[config.mk]
export PLATFORM = asap7
export DESIGN_NAME = multicycle_control_unit
export DESIGN_NICKNAME = d
export VERILOG_FILES = /design/src/rtl/multicycle_control_unit_pkg.sv /design/src/rtl/multicycle_control_unit_decoder.sv /design/src/rtl/multicycle_control_unit.sv
export SDC_FILE = /design/constraint.sdc
export NUM_CORES = 1
export LEC_CHECK = 0
export ABC_CLOCK_PERIOD_IN_PS = 220
export BUFFER_PORTS_ARGS = -buffer_cell BUFx2_ASAP7_75t_R
export CAP_MARGIN = 10
export CORE_MARGIN = 1
export CORE_UTILIZATION = 46
export CORNER = TC
export CTS_CLUSTER_DIAMETER = 40
export CTS_CLUSTER_SIZE = 8
export DETAILED_ROUTE_END_ITERATION = 12
export GPL_TIMING_DRIVEN = 0
export PLACE_DENSITY = 0.77
export SETUP_SLACK_MARGIN = 10.0
export SLEW_MARGIN = 20
export SYNTH_ARGS = -nofsm -noshare
export SYNTH_HDL_FRONTEND = slang
export SYNTH_SLANG_ARGS = --single-unit
[constraint.sdc]
# times in ps, capacitances in fF
create_clock -name clk -period 220 [get_ports clk]
set_clock_uncertainty 20 [all_clocks]
set_input_delay 0 -clock clk [delete_from_list [all_inputs] [get_ports clk]]
set_output_delay 0 -clock clk [all_outputs]
set_load 2 [all_outputs]
[src/rtl/multicycle_control_unit_pkg.sv]
`default_nettype none
// ---------------------------------------------------------------------------
// mips_defs : opcode, ALUOp, mux encodings and FSM state codes. Rev 1.0
// ---------------------------------------------------------------------------
package mips_defs;

    localparam logic [5:0] OP_RTYPE = 6'b000000;
    localparam logic [5:0] OP_ADDI  = 6'b001000;
    localparam logic [5:0] OP_ORI   = 6'b001101;
    localparam logic [5:0] OP_LUI   = 6'b001111;
    localparam logic [5:0] OP_LW    = 6'b100011;
    localparam logic [5:0] OP_SW    = 6'b101011;
    localparam logic [5:0] OP_J     = 6'b000010;

    localparam logic [2:0] ALUOP_RTYPE = 3'b111;
    localparam logic [2:0] ALUOP_ADD   = 3'b100;
    localparam logic [2:0] ALUOP_OR    = 3'b101;
    localparam logic [2:0] ALUOP_LUI   = 3'b110;
    localparam logic [2:0] ALUOP_IDLE  = 3'b000;

    localparam logic [1:0] SRCB_REG  = 2'b00;
    localparam logic [1:0] SRCB_FOUR = 2'b01;
    localparam logic [1:0] SRCB_SEXT = 2'b10;
    localparam logic [1:0] SRCB_ZEXT = 2'b11;

    localparam logic [1:0] PCSRC_ALU    = 2'b00;
    localparam logic [1:0] PCSRC_ALUOUT = 2'b01;
    localparam logic [1:0] PCSRC_JUMP   = 2'b10;

    typedef enum logic [3:0] {
        S_FETCH     = 4'd0,
        S_DECODE    = 4'd1,
        S_EXEC_R    = 4'd2,
        S_WB_R      = 4'd3,
        S_EXEC_I    = 4'd4,
        S_WB_I      = 4'd5,
        S_MEM_ADDR  = 4'd6,
        S_MEM_READ  = 4'd7,
        S_MEM_WB    = 4'd8,
        S_MEM_WRITE = 4'd9,
        S_JUMP      = 4'd10,
        S_TRAP      = 4'd11
    } state_t;

    // Sub-op kept past DECODE so later states never look at the live opcode.
    typedef enum logic [2:0] {
        SUB_NONE = 3'd0,
        SUB_ADDI = 3'd1,
        SUB_ORI  = 3'd2,
        SUB_LUI  = 3'd3,
        SUB_LW   = 3'd4,
        SUB_SW   = 3'd5
    } subop_t;

endpackage
`default_nettype wire

[src/rtl/multicycle_control_unit_decoder.sv]
`default_nettype none
// ---------------------------------------------------------------------------
// multicycle_opcode_decoder : opcode -> post-DECODE state and sub-op. Rev 1.0
// ---------------------------------------------------------------------------
module multicycle_opcode_decoder
    import mips_defs::*;
(
    input  logic [5:0] opcode_i,
    output state_t     next_state_o,
    output subop_t     subop_o
);

    always_comb begin
        next_state_o = S_TRAP;
        subop_o      = SUB_NONE;
        case (opcode_i)
            OP_RTYPE: next_state_o = S_EXEC_R;
            OP_ADDI:  begin next_state_o = S_EXEC_I;   subop_o = SUB_ADDI; end
            OP_ORI:   begin next_state_o = S_EXEC_I;   subop_o = SUB_ORI;  end
            OP_LUI:   begin next_state_o = S_EXEC_I;   subop_o = SUB_LUI;  end
            OP_LW:    begin next_state_o = S_MEM_ADDR; subop_o = SUB_LW;   end
            OP_SW:    begin next_state_o = S_MEM_ADDR; subop_o = SUB_SW;   end
            OP_J:     next_state_o = S_JUMP;
            default:  next_state_o = S_TRAP;
        endcase
    end

endmodule
`default_nettype wire

[src/rtl/multicycle_control_unit.sv]
`default_nettype none
// ---------------------------------------------------------------------------
// multicycle_control_unit : main control FSM of the multicycle MIPS datapath.
// Rev 1.0
// ---------------------------------------------------------------------------
module multicycle_control_unit
    import mips_defs::*;
(
    input  logic       clk,
    input  logic       reset,
    input  logic [5:0] opcode,
    input  logic       mem_ready,
    output logic       PCWrite,
    output logic       IRWrite,
    output logic       RegWrite,
    output logic       MemWrite,
    output logic       MemRead,
    output logic       IorD,
    output logic       RegDst,
    output logic       MemtoReg,
    output logic       ALUSrcA,
    output logic [1:0] ALUSrcB,
    output logic [1:0] PCSource,
    output logic [2:0] ALUOp,
    output logic       retire,
    output logic       illegal_op
);

    state_t state_q, state_d;
    subop_t subop_q, subop_d;
    state_t w_dec_state;
    subop_t w_dec_subop;

    multicycle_opcode_decoder u_dec (
        .opcode_i     (opcode),
        .next_state_o (w_dec_state),
        .subop_o      (w_dec_subop)
    );

    always_comb begin
        state_d = state_q;
        subop_d = subop_q;
        case (state_q)
            S_FETCH:     state_d = mem_ready ? S_DECODE : S_FETCH;
            S_DECODE: begin
                state_d = w_dec_state;
                subop_d = w_dec_subop;
            end
            S_EXEC_R:    state_d = S_WB_R;
            S_WB_R:      state_d = S_FETCH;
            S_EXEC_I:    state_d = S_WB_I;
            S_WB_I:      state_d = S_FETCH;
            S_MEM_ADDR:  state_d = (subop_q == SUB_SW) ? S_MEM_WRITE : S_MEM_READ;
            S_MEM_READ:  state_d = mem_ready ? S_MEM_WB : S_MEM_READ;
            S_MEM_WB:    state_d = S_FETCH;
            S_MEM_WRITE: state_d = mem_ready ? S_FETCH : S_MEM_WRITE;
            S_JUMP:      state_d = S_FETCH;
            S_TRAP:      state_d = S_TRAP;
            default:     state_d = S_FETCH;
        endcase
    end

    always_ff @(posedge clk or negedge reset) begin
        if (!reset) begin
            state_q <= S_FETCH;
            subop_q <= SUB_NONE;
        end else begin
            state_q <= state_d;
            subop_q <= subop_d;
        end
    end

    always_comb begin
        PCWrite    = 1'b0;
        IRWrite    = 1'b0;
        RegWrite   = 1'b0;
        MemWrite   = 1'b0;
        MemRead    = 1'b0;
        IorD       = 1'b0;
        RegDst     = 1'b0;
        MemtoReg   = 1'b0;
        ALUSrcA    = 1'b0;
        ALUSrcB    = SRCB_REG;
        PCSource   = PCSRC_ALU;
        ALUOp      = ALUOP_IDLE;
        retire     = 1'b0;
        illegal_op = 1'b0;
        case (state_q)
            S_FETCH: begin
                MemRead = 1'b1;
                ALUSrcB = SRCB_FOUR;
                ALUOp   = ALUOP_ADD;
                PCWrite = mem_ready;
                IRWrite = mem_ready;
            end
            S_DECODE: begin
                ALUSrcB = SRCB_SEXT;
                ALUOp   = ALUOP_ADD;
            end
            S_EXEC_R: begin
                ALUSrcA = 1'b1;
                ALUOp   = ALUOP_RTYPE;
            end
            S_WB_R: begin
                RegWrite = 1'b1;
                RegDst   = 1'b1;
                retire   = 1'b1;
            end
            S_EXEC_I: begin
                ALUSrcA = 1'b1;
                case (subop_q)
                    SUB_ORI: begin ALUSrcB = SRCB_ZEXT; ALUOp = ALUOP_OR;  end
                    SUB_LUI: begin ALUSrcB = SRCB_ZEXT; ALUOp = ALUOP_LUI; end
                    default: begin ALUSrcB = SRCB_SEXT; ALUOp = ALUOP_ADD; end
                endcase
            end
            S_WB_I: begin
                RegWrite = 1'b1;
                retire   = 1'b1;
            end
            S_MEM_ADDR: begin
                ALUSrcA = 1'b1;
                ALUSrcB = SRCB_SEXT;
                ALUOp   = ALUOP_ADD;
            end
            S_MEM_READ: begin
                MemRead = 1'b1;
                IorD    = 1'b1;
            end
            S_MEM_WB: begin
                RegWrite = 1'b1;
                MemtoReg = 1'b1;
                retire   = 1'b1;
            end
            S_MEM_WRITE: begin
                MemWrite = 1'b1;
                IorD     = 1'b1;
                retire   = mem_ready;
            end
            S_JUMP: begin
                PCWrite  = 1'b1;
                PCSource = PCSRC_JUMP;
                retire   = 1'b1;
            end
            S_TRAP:  illegal_op = 1'b1;
            default: ;
        endcase
        // Reset kills every write/retire immediately, even mid-cycle.
        if (!reset) begin
            PCWrite    = 1'b0;
            IRWrite    = 1'b0;
            RegWrite   = 1'b0;
            MemWrite   = 1'b0;
            retire     = 1'b0;
            illegal_op = 1'b0;
        end
    end

endmodule
`default_nettype wire

# After elaboration in Yosys (flattened, before gate mapping)
# Index checks and enable logic that the tools add are counted.
# W data, S select, Z words.
# classes
eq_ne	20
muxes	29
n_reduce_logical	12
# ops
cell	n
$pmux W4 S8	1
$eq A6 B4 Y1 const B	3
$mux W1	17
$eq A4 B3 Y1 const B	4
$eq A4 B4 Y1 const B	4
$pmux W4 S4	1
$pmux W3 S5	1
$eq A6 B6 Y1 const B	2
$mux W4	3
$reduce_or A3 Y1	4
$reduce_or A2 Y1	5
$pmux W3 S3	1
$eq A4 B2 Y1 const B	2
$eq A3 B2 Y1 const B	2
$eq A6 B2 Y1 const B	1
$logic_not A6 Y1	1
$pmux W2 S3	1
$eq A4 B1 Y1 const B	1
$logic_not A4 Y1	1
$pmux W1 S2	2
$pmux W2 S2	1
$reduce_or A4 Y1	1
$eq A3 B3 Y1 const B	1
$mux W2	1
# word_totals
reg_bits	7
inputBits	9
out_inout_bits	18
wordCells	63

# Logic depth before layout (Yosys ltp)
# Gate-level depths: netlist (run 1).
# depth
ltp_word	4
ltp_mapped	5
ltp_nobuf	4

# Hierarchy
# From an unflattened synthesis (run 1), not the netlist that was laid out.
# hier_totals
cells_unflattened	112
hier_area_um2	12.641
# by_module_without_submodules
mod	n_inst	cells_per_inst	area_each_um2	seq_area_each_um2
multicycle_control_unit	1	87	9.973	2.654
multicycle_opcode_decoder	1	25	2.668	0.000

# Worst setup path after synthesis (run 1)
# Ideal clock, no wire load.
# synth_timing
path_kind	flip-flop to flip-flop
start	register state_q[0]
end	register state_q[3]
setup_ps	20.5
arrival_time_ps	196.2
required_time_ps	179.5
setup_slack_ps	-16.6
stages_incl_launch_ff	6
n_path_buf	1
synth_period_minus_slack_ps	236.6
path_cell_list	DFFASRHQNx1 -> INVx3 -> AND3x1 -> BUFx3 -> AND2x2 -> AO221x2
# synth_via
elab_chain_len	2
elab_cells_between_ends	9
cone_classes	eq/ne (7); mux (1); reduce/logical (1)
# synth_rtl
item	line	text
from (decl)	multicycle_control_unit.sv:29	state_t state_q, state_d;
from (signal assigned)	multicycle_control_unit.sv:68	state_q <= state_d;
$eq A4 B4 Y1, or another cell as far along	multicycle_control_unit.sv:43	case (state_q)
$pmux W4 S8 (*)	multicycle_control_unit.sv:43	
net state_d[3]	multicycle_control_unit.sv:29	
# Mark *: on every way through the listed nets, which the timed path passes. The rest lies on a longest branch.
# A chain may end at the register's enable or synchronous reset.

# Worst setup path after layout (run 1)
# layout_timing
start	register state_q[3]
end	output PCWrite
# layout_via
elab_chain_len	3
elab_cells_between_ends	4
cone_classes	eq/ne (1); mux (2); reduce/logical (1)
# layout_rtl
item	line	text
$eq A4 B4 Y1 / $logic_not A4 Y1 (equally long branches)	multicycle_control_unit.sv:88	case (state_q)
$pmux W1 S2 (*)	multicycle_control_unit.sv:88	
$mux W1 (*)	multicycle_control_unit.sv:149	if (!reset) begin
to (decl)	multicycle_control_unit.sv:13	output logic PCWrite,
# Mark *: on every way between the ends. The rest lies on a longest branch, timed or not.

==> impl_metrics.tcl, run 1 <==
set metrics [dict create \
    status "complete, but fails checks" \
    violations "negative setup slack" \
    ios 27 \
    num_antenna_cells 0 \
    grt_max_degree 11 \
    cts_root_buffer "BUFx2" \
    final_layout_size_suffix_gt1_share_pct 60.2 \
    syn-instance-count 100 \
    crit_required_ps 200 \
    max_stage_delay_ps 73 \
    cp_num_buf_inv 2 \
    clkTransAtPathRegs_ps 15 \
    yosysSeqAreaShare_pct 23.9 \
    grt_pass1_wl_um 567 \
    cts_tree "built" \
    reg2reg_to "state_q[3]$_DFF_PN0_" \
    path_class "reg -> out" \
    netlist_area_sq_um 11.1 \
    clockPowerShare_pct 5.6 \
    p_leak_uw 0.0193 \
    vias 1305 \
    finalCriticalPeriod_ps 264 \
    reg2regPathDepth 6 \
    die_area_sq_um 47.8 \
    numPortBuffers 25 \
    finalCritPeriodShare_pct 120 \
    fin_ws_ps -43.5 \
    crit_chain "BUFx3 -> AND3x1 -> AO21x1 -> AND4x1 -> BUFx3" \
    slew_viol_final 0 \
    crit_fanout 8 \
    die_h_um 6.91 \
    worstSkewPairLatency_ps 37 \
    crit_family "flip-flops" \
    ys_seq_elements 7 \
    internal_power_uw 354 \
    cpMostUsedCell "BUFx3" \
    numCtsBuffers 3 \
    worstHoldPathCells 4 \
    antenna_left 0 \
    fp-row-count 17 \
    fp.dieW_um 6.91 \
    wl_m4_um 41 \
    multi_input_area_sq_um 7.84 \
    rr_startpoint "state_q[2]$_DFF_PN0_" \
    hold_start "mem_ready" \
    track_usage_pct 8.96 \
    critPathCaptureType "output pin" \
    cap_violations 0 \
    critPathArrivalTime_ps 244 \
    hold_viol 0 \
    layout.nets 176 \
    htree_levels 1 \
    drt_first_iter_violations 38 \
    wl_per_cell_um 1.83 \
    hold-path-endpoint "state_q[0]$_DFF_PN0_" \
    setup_viol_count_final 24 \
    route.m3.wl_um 202 \
    crit_slowest_cell "DFFASRHQNx1" \
    hpwl_um 200 \
    cts.sinks 7 \
    drt-total-wl_um 366 \
    regArea_sq_um 2.65 \
    grt_overflow 0 \
    syn_avg_cell_area_sq_um 0.111 \
    grt_pass1_vias 1198 \
    fin_worst_hold_slack_ps 0.777 \
    layout_common_cells "BUFx3 (26), BUFx2 (22), BUFx6f (17)" \
    rrSetupSlack_ps -29 \
    start_util_pct 49.8 \
    ir_drop_mv 14.4 \
    drt_pass1_iterations 4 \
    rsz0062_at_grt "true" \
    coreArea_sq_um 22.3 \
    pwr_density_cell_nw_per_um2 30700 \
    layout_commonest_cell "BUFx3" \
    ys_types 27 \
    switching_share_pct 39.4 \
    nFillCells 78 \
    pwr-share-seq_pct 13.0 \
    place_congestion 0.495 \
    viasPerCell 6.53 \
    cts_buffer_depth 2 \
    wl_m2_um 115 \
    setup.worst_path.start_class "register" \
    p_comb_share_pct 81.5 \
    tns_ps -628 \
    ys_warn_count 1 \
    worst_pin_slew_ps 48.8 \
    area_growth_pct 71.5 \
    p_switching_uw 230 \
    max_freq_ghz 3.79 \
    hp-class "in -> reg" \
    drt_drc_violations_left 0 \
    relSlewSlack_pct 84.7 \
]
[cell type report]
cell class | instances | area share (%)
well taps | 34 | 5.20
inverters | 14 | 3.98
repair inverters | 1 | 0.536
flip-flops and latches | 7 | 13.9
multi-input cells | 71 | 41.2
clock buffers | 4 | 1.53
plain buffers | 5 | 2.52
repair buffers | 56 | 29.3
tie cells | 8 | 1.84
[cell families after synthesis]
family	Yosys count	synth area share (%)
AND/OR/NAND/NOR	39	31.9
AO/OA/AOI/OAI	32	33.5
buffers and inverters	20	9.97
flip-flops	7	23.9
other	2	0.787
[worst max-delay path by stage]
| stage | startpoint | end | slack, ps | cells after the start |
|---|---|---|---|---|
| global route | state_q[3]$_DFF_PN0_ | ALUOp[0] | -49 | 5 |
| finish | state_q[3]$_DFF_PN0_ | PCWrite | -44 | 5 |
| detailed placement | state_q[2]$_DFF_PN0_ | ALUOp[0] | -26 | 5 |
| CTS | state_q[3]$_DFF_PN0_ | ALUOp[0] | -37 | 5 |
| floorplan | state_q[0]$_DFF_PN0_ | state_q[3]$_DFF_PN0_ | -10 | 5 |
| global placement | state_q[2]$_DFF_PN0_ | ALUOp[1] | -22 | 5 |
[registers in the layout, summed over array words and instances, names as in the netlist]
register  flops
subop_q       3
state_q       4
[timing repair]
action                     4_1_cts  5_1_grt
pin swaps                       10       10
gates cloned                     1        0
hold endpoints to repair         9        0
setup buffers                   20        3
gates resized for setup         50       16
setup endpoints to repair       24       24
hold buffers                     9        0
[synthesized netlist by cell type]
cell | number | area [sq um]
OAI21x1 | 2 | 0.233
OR2x2 | 2 | 0.175
INVx1 | 12 | 0.525
OR4x1 | 1 | 0.102
BUFx3 | 1 | 0.0875
OA211x2 | 1 | 0.117
BUFx2 | 5 | 0.365
OA22x2 | 1 | 0.146
OR5x1 | 2 | 0.233
INVx2 | 1 | 0.0583
AO221x2 | 1 | 0.160
TIELOx1 | 1 | 0.0437
AND2x2 | 7 | 0.612
TIEHIx1 | 1 | 0.0437
INVx3 | 1 | 0.0729
AOI211x1 | 1 | 0.175
AND4x1 | 2 | 0.204
OR3x1 | 2 | 0.175
AO32x1 | 3 | 0.350
DFFASRHQNx1 | 7 | 2.65
AND5x1 | 1 | 0.117
AO21x1 | 8 | 0.700
AND3x1 | 17 | 1.49
AO221x1 | 1 | 0.146
OA21x2 | 12 | 1.22
NAND2x1 | 5 | 0.437
AO211x2 | 2 | 0.467
[per-stage QoR]
step	setup slack, ps	utilization [%]	instances	area (sq um)	power [uW]
floorplan	-10.2	-	106	11.5	313
global placement	-21.5	64.1	165	14.3	375
detailed placement	-26.0	64.1	165	14.3	378
CTS	-37.0	83.7	199	18.7	563
global route	-48.7	85.4	200	19.1	601
finish	-43.5	85.4	200	19.1	585
[routing by layer]
| metal | part of all wire [%] | track usage [%] |
|---|---|---|
| M2 | 31 | 17.5 |
| M3 | 55 | 21.5 |
| M4 | 11 | 1.97 |
| M5 | 1.9 | 1.75 |
| M6 | 0 | 0 |
| M7 | 0 | 0 |
[power by group through the flow]
stage	Clock [uW]	Sequential, uW	Combinational (uW)
finish	32.5	75.7	476
global route	34.5	76.5	490
detailed placement	0	77.4	301
floorplan	0	75.7	238
CTS	32.3	74.9	456
global placement	0	76.9	298
[worst register-to-register path: cells and delay by family (launching register included)]
kind                   cells  stage delay, ps
and+or+nand+nor            3              68
buffers and inverters      2              49
DFF                        1              68
AOI/OAI and AO/OA          1              26
Power figures use the tool's default switching activity.
==> run 2, diff against run 1 <==
Settings changed: MAX_ROUTING_LAYER from default to M5.
==> run 2 against run 1 <==
  * The flow still finishes with violations (negative setup slack)
  * Sequential power barely moved
  * Core utilization did not move
  * Setup slack better by 0.40 ps
  * Sequential cell count unchanged
  * Global-route usage up 2.7 points
  * Register-to-register slack hardly changed
  * Critical path type unchanged
  * Highest routed layer unchanged
==> impl_metrics.tcl, run 2 (synthesized netlist as in run 1, its figures left out) <==
set metrics [dict create \
    drt-total-wl_um 371 \
    grt_use_m3_pct 21.7 \
    rsz0062_at_grt "true" \
    ios 27 \
    nFillCells 78 \
    reg_top3 "state_q (4), subop_q (3)" \
    finalCriticalPeriod_ps 263 \
    critPathArrivalTime_ps 243 \
    htree_levels 1 \
    max_freq_ghz 3.80 \
    layout_common_cells "BUFx3 (26), BUFx2 (22), BUFx6f (17)" \
    ir_drop_mv 14.4 \
    fin_worst_hold_slack_ps 1.83 \
    slew_viol_final 0 \
    viasPerCell 6.52 \
    hp-class "in -> reg" \
    dpl.cell_count 165 \
    numPortBuffers 25 \
    place_congestion 0.548 \
    reg2regPathDepth 6 \
    layout_commonest_cell "BUFx3" \
    crit_required_ps 200 \
    hpwl_um 200 \
    final_layout_size_suffix_gt1_share_pct 60.2 \
    cts_tree "built" \
    num_antenna_cells 0 \
    hold-path-endpoint "state_q[3]$_DFF_PN0_" \
    rrSetupSlack_ps -30 \
    setup_viol_count_final 24 \
    drt_pass1_iterations 2 \
    drt_first_iter_violations 29 \
    coreArea_sq_um 22.3 \
    area_growth_pct 71.5 \
    wl_per_cell_um 1.86 \
    tns_ps -643 \
    use_m4_pct 1.37 \
    setup.worst_path.start_class "register" \
    reg2reg_to "state_q[3]$_DFF_PN0_" \
    crit_fanout 4 \
    cts_buffer_depth 2 \
    violations "negative setup slack" \
    drt_drc_violations_left 0 \
    top_usage_layer "M3" \
    track_usage_pct 11.7 \
    die_h_um 6.91 \
    cap_violations 0 \
    layout.nets 176 \
    status "complete, but fails checks" \
    start_util_pct 49.8 \
    worst_pin_slew_ps 49.1 \
    hold_viol 0 \
    worstHoldPathCells 4 \
    worstSkewPairLatency_ps 37 \
    final_core_util_pct 85.4 \
    fin_ws_ps -43.1 \
    grt_pass1_vias 1191 \
    pwr_density_cell_nw_per_um2 30700 \
    hold_start "opcode[2]" \
    antenna_left 0 \
    crit_start "state_q[3]$_DFF_PN0_" \
    numCtsBuffers 3 \
    critPathCaptureType "output pin" \
    stdcell_count 200 \
    largest_reg_flops 4 \
    fp.dieW_um 6.91 \
    use_m2_pct 18.0 \
    p_leak_uw 0.0193 \
    clkTransAtPathRegs_ps 16 \
    regMostFlops "state_q" \
    grt_overflow 0 \
    cts.sinks 7 \
    relSlewSlack_pct 84.7 \
    vias 1303 \
    path_class "reg -> out" \
    rr_startpoint "state_q[2]$_DFF_PN0_" \
    fp-row-count 17 \
    cts_root_buffer "BUFx2" \
    grt_max_degree 11 \
    grt_pass1_wl_um 566 \
    die_area_sq_um 47.8 \
    finalCritPeriodShare_pct 120 \
]
[run 2: cell counts in the layout (fill, tap and decap cells not counted)]
No cell type changed its count.
[run 2: layer usage]
layer	wire length, um	part of all wire [%]
M2	126	34
M3	205	55
M5	5	1.3
M7	0	0
M6	0	0
M4	34	9.2
[run 2: report_power, final]
group	switching (uW)	leakage (uW)	total (uW)	internal (uW)
combinational	203	0.0178	477	274
sequential	13.9	0.00118	75.6	61.7
clock	14.5	0.000273	32.8	18.3
[run 2: layout make-up]
cell class,instances,area [sq um],area share (%)
inverters,14,0.758,3.98
clock buffers,4,0.292,1.53
well taps,34,0.991,5.20
repair buffers,56,5.58,29.3
repair inverters,1,0.102,0.536
flip-flops and latches,7,2.65,13.9
multi-input cells,71,7.84,41.2
plain buffers,5,0.481,2.52
tie cells,8,0.350,1.84
[run 2: timing repair]
item                                    in CTS  in global routing
hold endpoints to repair                     9                  0
pin swaps                                   10                 10
resized for setup                           50                 16
cloned                                       1                  0
hold buffers                                 9                  0
setup buffers                               20                  3
endpoints found under the setup margin      24                 24
[run 2: worst max-delay path by stage]
stage                                       to  slack [ps]  depth (start not counted)
after detailed placement              ALUOp[0]         -26                          5
after CTS                             ALUOp[0]         -37                          5
after floorplan           state_q[3]$_DFF_PN0_         -10                          5
after global routing                  ALUOp[0]         -49                          5
after global placement                ALUOp[1]         -22                          5
final                                 ALUOp[0]         -43                          5
[run 2: critical path, cell delays in order, from the launching register on]
cell and delay (ps):
DFFASRHQNx1 73, AND2x4 26, AND3x1 28, AND3x1 32
AO32x1 27, BUFx3 20
[run 2: stage by stage]
| step | setup slack (ps) | power, uW | cell area [sq um] |
|---|---|---|---|
| floorplan | -10.2 | 313 | 11.5 |
| global placement | -21.6 | 375 | 14.3 |
| detailed placement | -26.0 | 378 | 14.3 |
| CTS | -37.0 | 563 | 18.7 |
| global route | -48.6 | 601 | 19.1 |
| finish | -43.1 | 586 | 19.1 |
==> run 3, diff against run 2 <==
Settings changed: CORE_UTILIZATION 46 to 45, CTS_BUF_LIST from default to BUFx4_ASAP7_75t_R, PLACE_DENSITY 0.77 to 0.76.
==> run 3 against run 2 <==
  * First-iteration DRC count increased by 41%
  * Highest routed layer unchanged
  * Largest power group unchanged
  * The flow still finishes with violations (negative setup slack)
  * Critical endpoint is now retire
  * Critical path type unchanged
  * Sequential cell count unchanged
  * Cell count increased by 4.5%
  * Global-route usage decreased by 0.90 points
  * Clock power increased by 27%
==> impl_metrics.tcl, run 3 (synthesized netlist as in run 1, its figures left out) <==
set metrics [dict create \
    regMostFlops "state_q" \
    grt_pass1_wl_um 529 \
    regArea_sq_um 2.65 \
    worst_pin_slew_ps 52.6 \
    numPortBuffers 25 \
    p_comb_share_pct 80.3 \
    pwr-share-seq_pct 12.8 \
    cap_violations 0 \
    switching_share_pct 38.3 \
    worstSkewPairLatency_ps 47 \
    max_freq_ghz 3.59 \
    path_class "reg -> out" \
    antenna_left 0 \
    hold_viol 0 \
    grt_overflow 0 \
    wl_m2_um 118 \
    tns_ps -1004 \
    drt_drc_violations_left 0 \
    clockPowerShare_pct 6.9 \
    crit_family "buffers and inverters" \
    fp.dieW_um 6.97 \
    relSlewSlack_pct 83.6 \
    p_switching_uw 230 \
    crit_fanout 6 \
    crit_chain "BUFx3 -> BUFx6f -> AND3x1 -> OA21x2 -> OA21x2 -> BUFx6f" \
    crit_required_ps 200 \
    reg2reg_to "state_q[3]$_DFF_PN0_" \
    wl_m4_um 35 \
    clkTransAtPathRegs_ps 14 \
    layout.nets 183 \
    cts_buffer_depth 2 \
    layout_common_cells "BUFx2 (28), BUFx3 (23), BUFx6f (17)" \
    drt_first_iter_violations 41 \
    finalCriticalPeriod_ps 279 \
    rsz0062_at_grt "true" \
    crit_start "state_q[3]$_DFF_PN0_" \
    viasPerCell 6.40 \
    fin_ws_ps -58.5 \
    multi_input_area_sq_um 7.61 \
    cp.depth 6 \
    area_growth_pct 76.1 \
    track_usage_pct 10.8 \
    die_area_sq_um 48.6 \
    num_antenna_cells 0 \
    reg2regPathDepth 7 \
    final_core_util_pct 81.9 \
    cts_root_buffer "BUFx4" \
    reg_top3 "state_q (4), subop_q (3)" \
    die_h_um 6.97 \
    drt-total-wl_um 370 \
    ios 27 \
    critPathArrivalTime_ps 259 \
    rr_startpoint "state_q[3]$_DFF_PN0_" \
    coreArea_sq_um 23.9 \
    grt_max_degree 11 \
    cts_tree "built" \
    vias 1338 \
    setup_viol_count_final 24 \
    setup.worst_path.start_class "register" \
    critPathCaptureType "output pin" \
    max_stage_delay_ps 70 \
    nFillCells 103 \
    rrSetupSlack_ps -53 \
    htree_levels 1 \
    wl_per_cell_um 1.77 \
    crit_slowest_cell "DFFASRHQNx1" \
    hpwl_um 196 \
    largest_reg_flops 4 \
    violations "negative setup slack" \
    slew_viol_final 0 \
    pwr_density_cell_nw_per_um2 30600 \
    p_leak_uw 0.0197 \
    finalCritPeriodShare_pct 127 \
    cts.sinks 7 \
    dp_slack_ps -24.3 \
    cp_num_buf_inv 3 \
    fp-row-count 18 \
    drt_pass1_iterations 2 \
    status "complete, but fails checks" \
    start_util_pct 46.5 \
    endpoint "retire" \
    ir_drop_mv 15.4 \
    final_layout_size_suffix_gt1_share_pct 60.7 \
    route.m3.wl_um 205 \
    internal_power_uw 370 \
    power.total_uw 599 \
    grt_pass1_vias 1210 \
    place_congestion 0.534 \
    hp-class "in -> async" \
    layout_commonest_cell "BUFx2" \
    numCtsBuffers 3 \
]
==> run 3: stage by stage <==
stage          area, sq um  instances  hold slack [ps]
3_3_place_gp          14.4        167            -15.6
2_1_floorplan         11.5        106            -41.2
6_report              19.6        209             4.00
4_1_cts               18.3        202             2.73
5_1_grt               19.6        209             4.86
3_5_place_dp          14.4        167            -15.4
==> run 3: power groups by stage <==
stage | Sequential [uW] | Clock (uW) | Combinational (uW)
after floorplan | 75.7 | 0 | 238
after global placement | 77.3 | 0 | 298
after detailed placement | 77.6 | 0 | 300
after CTS | 75.5 | 41.5 | 420
after global routing | 77.8 | 44.8 | 496
final | 76.8 | 41.5 | 481
==> run 3: timing repair <==
item                                    CTS  global route
endpoints found under the setup margin   24            24
pin swaps                                13             9
resized for setup                        29            15
gates cloned                              0             0
hold endpoints to repair                 13             0
hold buffers                             14             0
setup buffers                            17             9
==> run 3: worst min path at each step <==
stage                         start                      to  slack [ps]  depth (start not counted)
after floorplan               reset    state_q[0]$_DFF_PN0_         -41                          0
after global placement        reset    state_q[1]$_DFF_PN0_         -16                          1
after detailed placement      reset    state_q[2]$_DFF_PN0_         -15                          1
after CTS                 opcode[4]  subop_q[0]$_DFFE_PN0P_           3                          5
after global routing      opcode[4]  subop_q[0]$_DFFE_PN0P_           5                          5
final                         reset    state_q[1]$_DFF_PN0_           4                          5
==> run 3: metal layers <==
layer	share of wire [%]	track usage (%)
M2	32	16.4
M3	55	18.6
M4	9.5	1.70
M5	3.0	3.04
M6	0	-
M7	0	-
==> run 3: final cells by class <==
| type | instances | share of cell area (%) |
|---|---|---|
| multi-input cells | 71 | 38.9 |
| repair buffers | 63 | 30.4 |
| flip-flops and latches | 7 | 13.6 |
| well taps | 36 | 5.37 |
| plain buffers | 6 | 4.32 |
| inverters | 14 | 3.80 |
| tie cells | 8 | 1.79 |
| clock buffers | 3 | 1.56 |
| clock inverters | 1 | 0.298 |
==> run 3: worst register-to-register path, delay by kind of cell (launching register included) <==
kind,cells,stage delay [ps]
AOI/OAI and AO/OA,2,53
and+or+nand+nor,1,28
buffers and inverters,4,87
DFF,1,68
